File: src/rtl/key_entry_dec.sv
// Keypad digit entry buffer: debounced-press FSM, 4-digit BCD shift buffer, one-hot decode.
// Define KEY_ENTRY_SCAN_EN to add the multiplexed 7-segment scan outputs (seg, an).
module key_entry_dec #(
    parameter logic [15:0] SCAN_DIV = 16'd50000
) (
    input  logic        clk,
    input  logic        resetn,
    input  logic [3:0]  d_in,
    input  logic        loadn,
    input  logic        clear,
    output logic [9:0]  dec_out,
    output logic [15:0] digits,
    output logic [2:0]  count,
    output logic        valid,
    output logic        err
`ifdef KEY_ENTRY_SCAN_EN
    ,
    output logic [6:0]  seg,
    output logic [3:0]  an
`endif
);

    localparam logic [0:0] IDLE = 1'b0;
    localparam logic [0:0] HOLD = 1'b1;

    logic [0:0] state;
    logic       press;
    logic       accept;

    // Exactly one event per press: only the IDLE->HOLD transition counts.
    assign press  = (state == IDLE) && !loadn;
    assign accept = (d_in <= 4'd9) && (count < 3'd4);

    always_ff @(posedge clk or negedge resetn) begin
        if (!resetn) begin
            state <= IDLE;
        end else begin
            state <= loadn ? IDLE : HOLD;
        end
    end

    // Clear overrides a coincident press but leaves the FSM alone, so a held key stays consumed.
    always_ff @(posedge clk or negedge resetn) begin
        if (!resetn) begin
            digits  <= 16'h0000;
            count   <= 3'd0;
            dec_out <= 10'b0;
            valid   <= 1'b0;
            err     <= 1'b0;
        end else begin
            valid <= 1'b0;
            err   <= 1'b0;
            if (clear) begin
                digits  <= 16'h0000;
                count   <= 3'd0;
                dec_out <= 10'b0;
            end else if (press) begin
                if (accept) begin
                    digits  <= {digits[11:0], d_in};
                    count   <= count + 3'd1;
                    dec_out <= 10'b1 << d_in;
                    valid   <= 1'b1;
                end else begin
                    err <= 1'b1;
                end
            end
        end
    end

`ifdef KEY_ENTRY_SCAN_EN
    logic [15:0] pre_cnt;
    logic [1:0]  slot;
    logic [3:0]  nib;
    logic [6:0]  seg_nxt;

    always_ff @(posedge clk or negedge resetn) begin
        if (!resetn) begin
            pre_cnt <= 16'd0;
            slot    <= 2'd0;
        end else if (pre_cnt == SCAN_DIV - 16'd1) begin
            pre_cnt <= 16'd0;
            slot    <= slot + 2'd1;
        end else begin
            pre_cnt <= pre_cnt + 16'd1;
        end
    end

    assign nib = digits[{slot, 2'b00} +: 4];

    // Active-low, bit 0 = segment a ... bit 6 = segment g.
    always_comb begin
        seg_nxt = 7'b1111111;
        case (nib)
            4'd0: seg_nxt = 7'b1000000;
            4'd1: seg_nxt = 7'b1111001;
            4'd2: seg_nxt = 7'b0100100;
            4'd3: seg_nxt = 7'b0110000;
            4'd4: seg_nxt = 7'b0011001;
            4'd5: seg_nxt = 7'b0010010;
            4'd6: seg_nxt = 7'b0000010;
            4'd7: seg_nxt = 7'b1111000;
            4'd8: seg_nxt = 7'b0000000;
            4'd9: seg_nxt = 7'b0010000;
            default: seg_nxt = 7'b1111111;
        endcase
    end

    // Slots beyond the number of held digits stay dark.
    always_ff @(posedge clk or negedge resetn) begin
        if (!resetn) begin
            an  <= 4'b1111;
            seg <= 7'b1111111;
        end else if ({1'b0, slot} < count) begin
            an  <= ~(4'b0001 << slot);
            seg <= seg_nxt;
        end else begin
            an  <= 4'b1111;
            seg <= 7'b1111111;
        end
    end
`endif

endmodule

File: config.mk
export PLATFORM = ihp-sg13g2
export DESIGN_NAME = key_entry_dec
export DESIGN_NICKNAME = d
export VERILOG_FILES = /design/src/rtl/key_entry_dec.sv
export SDC_FILE = /design/constraint.sdc
export NUM_CORES = 1
export LEC_CHECK = 0
export CAP_MARGIN = 20
export CORE_MARGIN = 25
export CORE_UTILIZATION = 60
export CTS_CLUSTER_DIAMETER = 200
export CTS_CLUSTER_SIZE = 7
export DETAILED_ROUTE_END_ITERATION = 10
export DONT_BUFFER_PORTS = 1
export HOLD_SLACK_MARGIN = 0.08
export PLACE_DENSITY = 0.77
export SYNTH_ARGS = -nofsm -noshare
export SYNTH_HDL_FRONTEND = slang
export SYNTH_SLANG_ARGS = --single-unit
export TNS_END_PERCENT = 50
File: constraint.sdc
create_clock -name clk -period 1.4 [get_ports clk]
set_clock_uncertainty 0.1 [all_clocks]
set_input_delay 0.28 -clock clk [delete_from_list [all_inputs] [get_ports clk]]
set_output_delay 0.28 -clock clk [all_outputs]
set_load 0.03 [all_outputs]
# Yosys cells after proc, flatten, opt, wreduce, memory -nomap -nowiden
# Cells that the tools add are included.
# classes
n_addsub	1
order_cmp	2
n_shift	1
muxes	16
bitwise_logic	1
reduce_logical	6
# op_table
cell	count
16-bit 2-to-1 mux	3
10-bit 2-to-1 mux	3
1-bit by 4-bit left shift with 10-bit output (first input constant)	1
3-bit 2-to-1 mux	3
1-bit 2-to-1 mux	7
4-bit less-or-equal comparator (second input constant)	1
2-bit nonzero test	2
3-bit by 1-bit adder with 3-bit output (second input constant)	1
3-bit less-than comparator (second input constant)	1
1-bit logical AND	2
2-bit AND reduction	1
1-bit logical NOT	1
1-bit inverter	1
# word_totals
reg_bits	32
inputBits	8
out_inout_bits	31

# Depth between registers and ports, before layout
# Gate-level depths: netlist of the first run.
# logic_depth
ltp_word	5
depth_mapped	6

# Least setup slack after synthesis of the first run
# OpenSTA, ideal clock, no wires.
# synth_path
path_type	input-to-reg
start	input d_in[1]
end	register digits[4]
setup_time_ns	0.122
t_arrival_ns	0.907
path_slack_ns	0.271
path_stages	5
n_path_buf	2
path_cell_list	o21ai_1 and2_1 buf_8 buf_16 mux2_1
# synth_between
elab_chain_len	4
# synth_rtl
item	line	rtl
from (decl)	8	input logic [3:0] d_in,
4-bit less-or-equal comparator	32	assign accept = (d_in <= 4'd9) && (count < 3'd4);
1-bit logical AND	32	
2-bit nonzero test (no line)	--	
2-bit AND reduction (no line)	--	
to (signal assigned)	59	digits <= {digits[11:0], d_in};
to (decl)	12	output logic [15:0] digits,
# No other way between the ends.
# A chain may end at the register's enable or synchronous reset.

# Worst setup path after layout of the first run
# layout_path
start	input d_in[0]
end	register dec_out[2]
# layout_between
elab_chain_len	4
# layout_rtl
item	line	rtl
4-bit less-or-equal comparator / 1-bit by 4-bit left shift with 10-bit output (equally long branches)	32, 61	
1-bit logical AND / 10-bit 2-to-1 mux (equally long branches)	32, 58	
2-bit nonzero test (no line) / 10-bit 2-to-1 mux (equally long branches)	--	
2-bit AND reduction (no line) / 10-bit 2-to-1 mux (equally long branches)	--	
to (signal assigned)	61	dec_out <= 10'b1 << d_in;
to (decl)	11	output logic [9:0] dec_out,
# Several ways; a longest one is shown, not always the timed one. The select of a mux whose other input is x is not followed.

==> results.toml, run 1 <==
[clock_network]
numCtsBuffers = 9
cts_resized = 0
clk_latency_ns = 0.23
post_cts.repair.setup_buffers = 0
cts_max_level = 3
hold_buffers = 5
root_buffer = "buf_2"
cts_tree = "built"
cts_sinks = 32
ctsLongestPathBuffers = 2
clkSlewWorstSetupHoldPaths_ns = 0.06

[sta]
hold_violations = 0
fin_tns_setup_ns = 0
slew_headroom = 0.9204
min_period_ns = 1.321
drv_fanout = 1
post-route-period-util = 0.9435
maxSlewViolCount = 0
rsz0062_at_grt = "false"
worst-slew-pin-transition_ns = 0.1996
setup_slack_ns = 0.07908
setup_violations = 0
fmax_mhz = 757.1

[critical_path]
cp_data_required_time_ns = 1.43
cp_max_fo = 6
crit_chain = "dlygate4sd3_1 -> nor4_1 -> dlygate4sd3_1 -> mux2_1"
critPathBufInv = 2
critPathMostFrequentCell = "dlygate4sd3_1"
worst_setup_path_end_kind = "register"
critical_path_arrival_ns = 1.35
startpoint_type = "input pin"
critPathMaxStageDelay_ns = 0.42
cpLargestDelayFamily = "buffers and inverters"
worstSetupPathType = "input pin to register"
slowest_stage = "dlygate4sd3_1"

[finish]
multi_input_area_um2 = 1052
area_delta_synth_final_pct = 6.070
stdcell_count = 150
antennaDiodeCount = 0
nets = 160
drive_above_1_share = 0.08667
seq_area_um2 = 1568
fillCellCount = 211
post-route-util = 0.6828

[min_path]
hold_path_class = "input pin to register"

[yosys]
ys_ff_latch = 32
seq_area_frac_synth = 0.5640
ys_types = 18
avgSynthCellArea_um2 = 20.74
syn_inst = 134
synth_nets = 142
ys_warn_count = 1
syn_area_um2 = 2780

[floorplan]
die-area_um2 = 13940
nWellTaps = 0
fp.dieH_um = 118.1
dieWidth_um = 118.1
coreArea_um2 = 4318
ios = 39
start_util = 0.6437
std_cell_rows = 17

[grt]
grt_max_degree = 45
track_usage = 0.05072
antenna_found_initial = 0
grt_pass1_vias = 1093
grt_pass1_wl_um = 7603
overflow = 0

[routing]
drt_iter0_markers = 91
avgViaCountPerCell = 6.493
dr.pass1.iters = 3
num_vias = 974
drc_errors = 0
drt_wl_total_um = 4859
wl_per_cell_um = 32.39
detail-route-antenna-nets = 0

[place]
place.gp.congestion = 0.5099
hpwl_um = 3364
pre_cts_ws_ns = 0.2065
port_buffers = 0
dp_cells = 132

[run_status]
status = "finished with violations"
violations = "max-fanout violations"

[pwr]
p_total_mw = 1.673
power_density_nw_per_um2 = 567.3
leakage_nw = 100.7
ir_worst_vdd_uv = 3176

[run]
maxCapViolations = 0
-- metrics by stage --
step	area, um^2	hold WS, ns
final	2948	0.09008
after global routing	2948	0.08304
after CTS	2854	0.04313
after detailed placement	2691	0.1814
after global placement	2691	0.1709
after floorplan	2780	0.1619
-- power by group --
group          switching [mW]  internal, mW
clock                   0.196         0.126
combinational          0.0366        0.0492
sequential             0.0183          1.25
-- cells in the final DEF, fill, tap and decap left out --
master and count:
dfrbpq_1 32, nor2b_1 29, mux2_1 24, buf_2 11
nor2_1 8, dlygate4sd3_1 8, nor4_1 7, nand2b_1 6
o21ai_1 5, buf_1 5, nand4_1 4, inv_1 3
and2_1 2, nand2_1 2, nor3_2 1, and4_1 1
a21o_1 1, buf_16 1
-- layout make-up --
type	instances	area share
sequential	32	0.5317
timing repair buffer	16	0.07815
inverter	3	0.005538
clock buffer	9	0.02769
multi-input combinational	90	0.3569
-- registers in the layout, summed over array words and instances, names as in the netlist --
register,cells
valid,1
dec_out,10
digits,16
state,1
count,3
err,1
-- metal layers --
metal,global-route usage,vias to the layer above,wire length [um]
Metal5,0,-,0
Metal4,0,0,21
Metal3,0.08276,4,2262
Metal2,0.1249,456,2574
Metal1,-,514,-
-- cell families (layout without fill, tap and decap cells) --
logic type,after synthesis,count (layout),synth area share
buf+inv,12,28,0.05744
mux,24,24,0.1567
compound gates,6,6,0.02089
simple gates,60,60,0.2010
flops,32,32,0.5640
-- Yosys cell counts --
cell type	count	area, um^2
nor2b_1	29	263.1
buf_8	2	47.17
buf_16	1	45.36
nor3_2	1	16.33
dfrbpq_1	32	1568
and4_1	1	14.52
nor4_1	7	76.20
and2_1	2	18.14
buf_1	5	36.29
nand2_1	2	14.52
a21o_1	1	12.70
buf_4	1	14.52
inv_1	3	16.33
mux2_1	24	435.5
nand2b_1	6	54.43
nand4_1	4	43.55
o21ai_1	5	45.36
nor2_1	8	58.06
-- final timing paths --
kind / from / end / slack [ns] / cells past startpoint
setup reg to reg: state / dec_out[9] / 0.10 / 5
min in group asynchronous: resetn / dec_out[9] / 0.13 / 1
hold / removal: clear / dec_out[1] / 0.09 / 2
hold reg to reg: state / err / 0.20 / 1
setup / recovery: d_in[0] / dec_out[2] / 0.08 / 4
max in group asynchronous: resetn / err / 1.03 / 1
Power figures use the tool's default switching activity.
==> inputs of run 2 (changes only) <==
--- a/config.mk
+++ b/config.mk
@@ -5,6 +5,7 @@
 export SDC_FILE = /design/constraint.sdc
 export NUM_CORES = 1
 export LEC_CHECK = 0
+export ABC_AREA = 1
 export CAP_MARGIN = 20
 export CORE_MARGIN = 25
 export CORE_UTILIZATION = 60
==> run 2 against run 1 <==
Compared with the run above:
- the flow now finishes without violations
- synthesized cell count increased by 18%
- non-clock buffer count up 2
- fmax is 5.0% lower
- critical path type unchanged
==> results.toml, run 2 <==
[yosys]
synth.top_cells.by_area = "dfrbpq_1, nand2_1, nand3_1, nand2_2, buf_16"
ys_ff_latch = 32
ys_warn_count = 1
synth.most_common_cell = "nand2_1"
synth_top_area_cell = "dfrbpq_1"
synth-main-ff-cell = "dfrbpq_1"
ys_types = 21
netlist_top_cells_count = "nand2_1, dfrbpq_1, nand3_1"
avgSynthCellArea_um2 = 17.03
syn_area_um2 = 2691
synth_nets = 166
seq_area_frac_synth = 0.5826
synth_top_area_share = 0.5826
syn_inst = 158

[pwr]
switching_share = 0.1489
switching_power_mw = 0.2461
leakage_nw = 101.3
p_total_mw = 1.653
ir_worst_vdd_uv = 6563
power_frac_comb = 0.042
internal_power_mw = 1.407
power.share.sequential = 0.772
power_density_nw_per_um2 = 577.7
p_clk_frac = 0.186

[min_path]
hold_path_class = "input pin to async pin"

[floorplan]
nWellTaps = 0
ios = 39
start_util = 0.6321
fp.dieH_um = 117.0
coreArea_um2 = 4257
dieWidth_um = 117.0
die-area_um2 = 13680
std_cell_rows = 17

[place]
place.gp.congestion = 0.5102
dpl-instance-area_um2 = 2649
hpwl_um = 3643
port_buffers = 0

[sta]
post-route-period-util = 0.9932
fmax_mhz = 719.2
hold_violations = 0
worst-slew-pin-transition_ns = 0.2799
rsz0062_at_grt = "false"
min_period_ns = 1.390
setup_violations = 0
drv_fanout = 0
fin_tns_setup_ns = 0
slew_headroom = 0.8884
maxSlewViolCount = 0

[run]
maxCapViolations = 0

[critical_path]
critPathMostFrequentCell = "dlygate4sd3_1"
crit_chain = "dlygate4sd3_1 -> nor3_2 -> dlygate4sd3_1 -> nor2b_1"
cp_data_required_time_ns = 1.40
startpoint_type = "input pin"
r2r_end = "dec_out[0]"
worst_setup_path_end_kind = "register"
r2r_cells = 5
critical_path_arrival_ns = 1.39
slowest_stage = "dlygate4sd3_1"
reg2reg_slack_ns = 0.24
critPathBufInv = 2
worstSetupPathType = "input pin to register"
critPathMaxStageDelay_ns = 0.44
reg2reg_from = "count[2]"
cp_max_fo = 5
cpLargestDelayFamily = "buffers and inverters"

[finish]
post-route-util = 0.6722
nets = 188
seq_area_um2 = 1568
drive_above_1_share = 0.1517
multi_input_area_um2 = 950.7
layout_commonest_cell = "nand2_1"
fin_area_um2 = 2861
top_regs = "digits (16), dec_out (10), count (3)"
area_delta_synth_final_pct = 6.339
final_cell_mix = "nand2_1, dfrbpq_1, nand3_1"
antennaDiodeCount = 0
fillCellCount = 200
largest_register_ffs = 16
top_register = "digits"

[grt]
antenna_found_initial = 0
overflow = 0
track_usage = 0.05245
grt_pass1_wl_um = 7632
grt_max_degree = 33
grt_pass1_vias = 1120

[routing]
metal2Wirelength_um = 2520
dr.pass1.iters = 4
avgViaCountPerCell = 6.466
drt_iter0_markers = 130
detail-route-antenna-nets = 0
drt_wl_total_um = 4938
wl_per_cell_um = 27.74
dr_wl_metal4_um = 230
drc_errors = 0
num_vias = 1151
wl_metal3_um = 2187

[clock_network]
cts_max_level = 3
cts_sinks = 32
cts_resized = 0
clkSlewWorstSetupHoldPaths_ns = 0.06
clk_latency_ns = 0.22
numCtsBuffers = 9
ctsLongestPathBuffers = 2
root_buffer = "buf_2"
cts_tree = "built"

[run_status]
status = "complete, no violations"
==> run 2: cell count changes in the layout (fill, tap and decap cells not counted), sizes merged, moves of 7 or more <==
cell | previous run | this run
nand2 | 2 | 58
nand3 | 0 | 31
mux2 | 24 | 0
nor2b | 29 | 5
nor4 | 7 | 0
==> run 2: worst max path at each step <==
stage	startpoint	depth (start not counted)	slack (ns)	endpoint
global placement	d_in[1]	8	0.26	digits[8]
floorplan	d_in[1]	8	0.44	digits[13]
detailed placement	d_in[1]	7	0.24	dec_out[0]
finish	clear	4	0.01	err
CTS	count[2]	5	0.25	dec_out[0]
global route	clear	4	0.01	err
==> run 2: cell type report <==
cell class,count,area share
sequential,32,0.5479
multi-input combinational,111,0.3323
timing repair buffer,18,0.07102
clock buffer,9,0.02854
inverter,8,0.02029
==> run 2: routing by layer <==
metal,GRT usage,share of wire
Metal3,0.08443,0.44
Metal2,0.1286,0.51
Metal4,0.002030,0.047
Metal5,0,0
==> run 2: kinds of logic (layout without fill, tap and decap cells) <==
kind of cell    count (synthesis)  count (layout)  synth area share
simple gates                  110             110            0.3500
flops                          32              32            0.5826
buf+inv                        15              35           0.06406
compound gates                  1               1          0.003372
==> run 2: power groups by stage <==
stage / logic (mW) / registers (mW) / clock network (mW)
after CTS: 0.0632 / 1.28 / 0.322
final: 0.0694 / 1.28 / 0.308
after floorplan: 0.0482 / 1.29 / 0
after global placement: 0.0508 / 1.29 / 0
after detailed placement: 0.0525 / 1.29 / 0
after global routing: 0.0768 / 1.27 / 0.368
==> run 2: per-stage QoR <==
step / worst slack (ns) / cells / hold WS (ns)
after detailed placement: 0.2396 / 161 / 0.2344
after CTS: 0.2500 / 175 / 0.04864
after global placement: 0.2583 / 161 / 0.2339
final: 0.009582 / 178 / 0.05244
after global routing: 0.01404 / 178 / 0.01068
after floorplan: 0.4431 / 158 / 0.2256
==> run 2: repair_timing <==
| action | 4_1_cts | 5_1_grt |
|---|---|---|
| hold buffers | 5 | 3 |
| setup buffers | 0 | 0 |
| endpoints found under the hold margin | 39 | 34 |
==> inputs of run 3 (changes only) <==
==> constraint.sdc (replaced) <==
create_clock -name clk -period 1.7 [get_ports clk]
set_clock_uncertainty 0.1 [all_clocks]
set_input_delay 0.34 -clock clk [delete_from_list [all_inputs] [get_ports clk]]
set_output_delay 0.34 -clock clk [all_outputs]
set_load 0.03 [all_outputs]
==> run 3 against run 2 <==
Compared with the run above:
- worst setup slack improved by 0.47 ns
- sequential power decreased by 18%
- combinational power decreased by 20%
- cell area decreased by 1.1%
- largest power group unchanged
==> results.toml, run 3 (synthesized netlist as in run 2, its figures left out) <==
[sta]
worst-slew-pin-transition_ns = 0.2301
fmax_mhz = 819.1
maxSlewViolCount = 0
fin_hold_ws_ns = 0.1029
post-route-period-util = 0.7182
slew_headroom = 0.9082
min_period_ns = 1.221
hold_violations = 0
setup_violations = 0
rsz0062_at_grt = "false"
drv_fanout = 0
fin_tns_setup_ns = 0

[routing]
dr.pass1.iters = 4
avgViaCountPerCell = 6.239
drt_wl_total_um = 4742
detail-route-antenna-nets = 0
wl_per_cell_um = 26.94
wl_metal3_um = 2042
num_vias = 1098
drt_iter0_markers = 88
metal2Wirelength_um = 2608
drc_errors = 0
dr_wl_metal4_um = 92

[place]
port_buffers = 0
place.gp.congestion = 0.5045
dpl-instance-area_um2 = 2649
hpwl_um = 3568

[floorplan]
std_cell_rows = 17
coreArea_um2 = 4257
fp.dieH_um = 117.0
nWellTaps = 0
start_util = 0.6321
die-area_um2 = 13680
ios = 39
dieWidth_um = 117.0

[finish]
layout_commonest_cell = "nand2_1"
area_delta_synth_final_pct = 5.125
largest_register_ffs = 16
fillCellCount = 216
nets = 186
seq_area_um2 = 1568
antennaDiodeCount = 0
top_regs = "digits (16), dec_out (10), count (3)"
drive_above_1_share = 0.1534
post-route-util = 0.6645
fin_area_um2 = 2829
final_cell_mix = "nand2_1, dfrbpq_1, nand3_1"
multi_input_area_um2 = 950.7
top_register = "digits"

[clock_network]
ctsLongestPathBuffers = 2
cts_tree = "built"
clk_latency_ns = 0.23
post_cts.repair.setup_buffers = 0
cts_sinks = 32
cts_max_level = 3
root_buffer = "buf_2"
numCtsBuffers = 9
cts_resized = 0
clkSlewWorstSetupHoldPaths_ns = 0.05

[critical_path]
critical_path_arrival_ns = 1.23
worst_setup_path_end_kind = "register"
slowest_stage = "dfrbpq_1"
cp_max_fo = 8
critPathMaxStageDelay_ns = 0.29
cpLargestDelayFamily = "buffers and inverters"
worstSetupPathType = "register to register"
critPathBufInv = 3
crit_chain = "inv_1 -> nand3_1 -> buf_1 -> buf_1 -> nand3_1 -> nand2_1"
startpoint_type = "register"
cp_data_required_time_ns = 1.71

[pwr]
leakage_nw = 100.5
power_density_nw_per_um2 = 482.3
ir_worst_vdd_uv = 1576

[min_path]
hold_path_class = "input pin to async pin"

[grt]
grt_pass1_vias = 1048
grt_pass1_wl_um = 7336
grt_max_degree = 33
antenna_found_initial = 0
track_usage = 0.04958
overflow = 0

[run_status]
status = "complete, no violations"

[run]
maxCapViolations = 0
run 3: power breakdown:
group | switching, mW | internal (mW)
Clock | 0.155 | 0.103
Combinational | 0.0332 | 0.0220
Sequential | 0.0195 | 1.03
run 3: worst paths after layout:
check	start	to	slack (ns)	cells past startpoint
min in group clk	d_in[0]	digits[0]	0.12	2
hold / removal	resetn	digits[3]	0.10	0
setup / recovery	count[2]	digits[13]	0.48	6
setup reg to reg	count[2]	digits[13]	0.48	6
hold reg to reg	state	err	0.26	2
max in group asynchronous	resetn	dec_out[1]	0.88	1
run 3: cell type report:
| class | count | share of cell area |
|---|---|---|
| Clock buffer | 9 | 0.02886 |
| Timing Repair Buffer | 16 | 0.06030 |
| Inverter | 8 | 0.02053 |
| Sequential cell | 32 | 0.5542 |
| Multi-Input combinational cell | 111 | 0.3361 |
run 3: metal layers:
metal   vias up  track usage  part of all wire
Metal4        0            0             0.019
Metal3       22      0.07330              0.43
Metal5        -            0                 0
Metal2      499       0.1320              0.55
Metal1      577            -                 -
run 3: metrics by stage:
step,setup slack [ns],std cells,power (mW)
global placement,0.4064,161,1.108
detailed placement,0.4020,161,1.109
floorplan,0.6831,158,1.102
CTS,0.4760,171,1.360
global route,0.4178,176,1.411
finish,0.4791,176,1.364
run 3: repair_timing:
action                                 in CTS  in global routing
setup endpoints to repair                   0                  0
endpoints found under the hold margin       1                  8
hold buffers                                1                  5
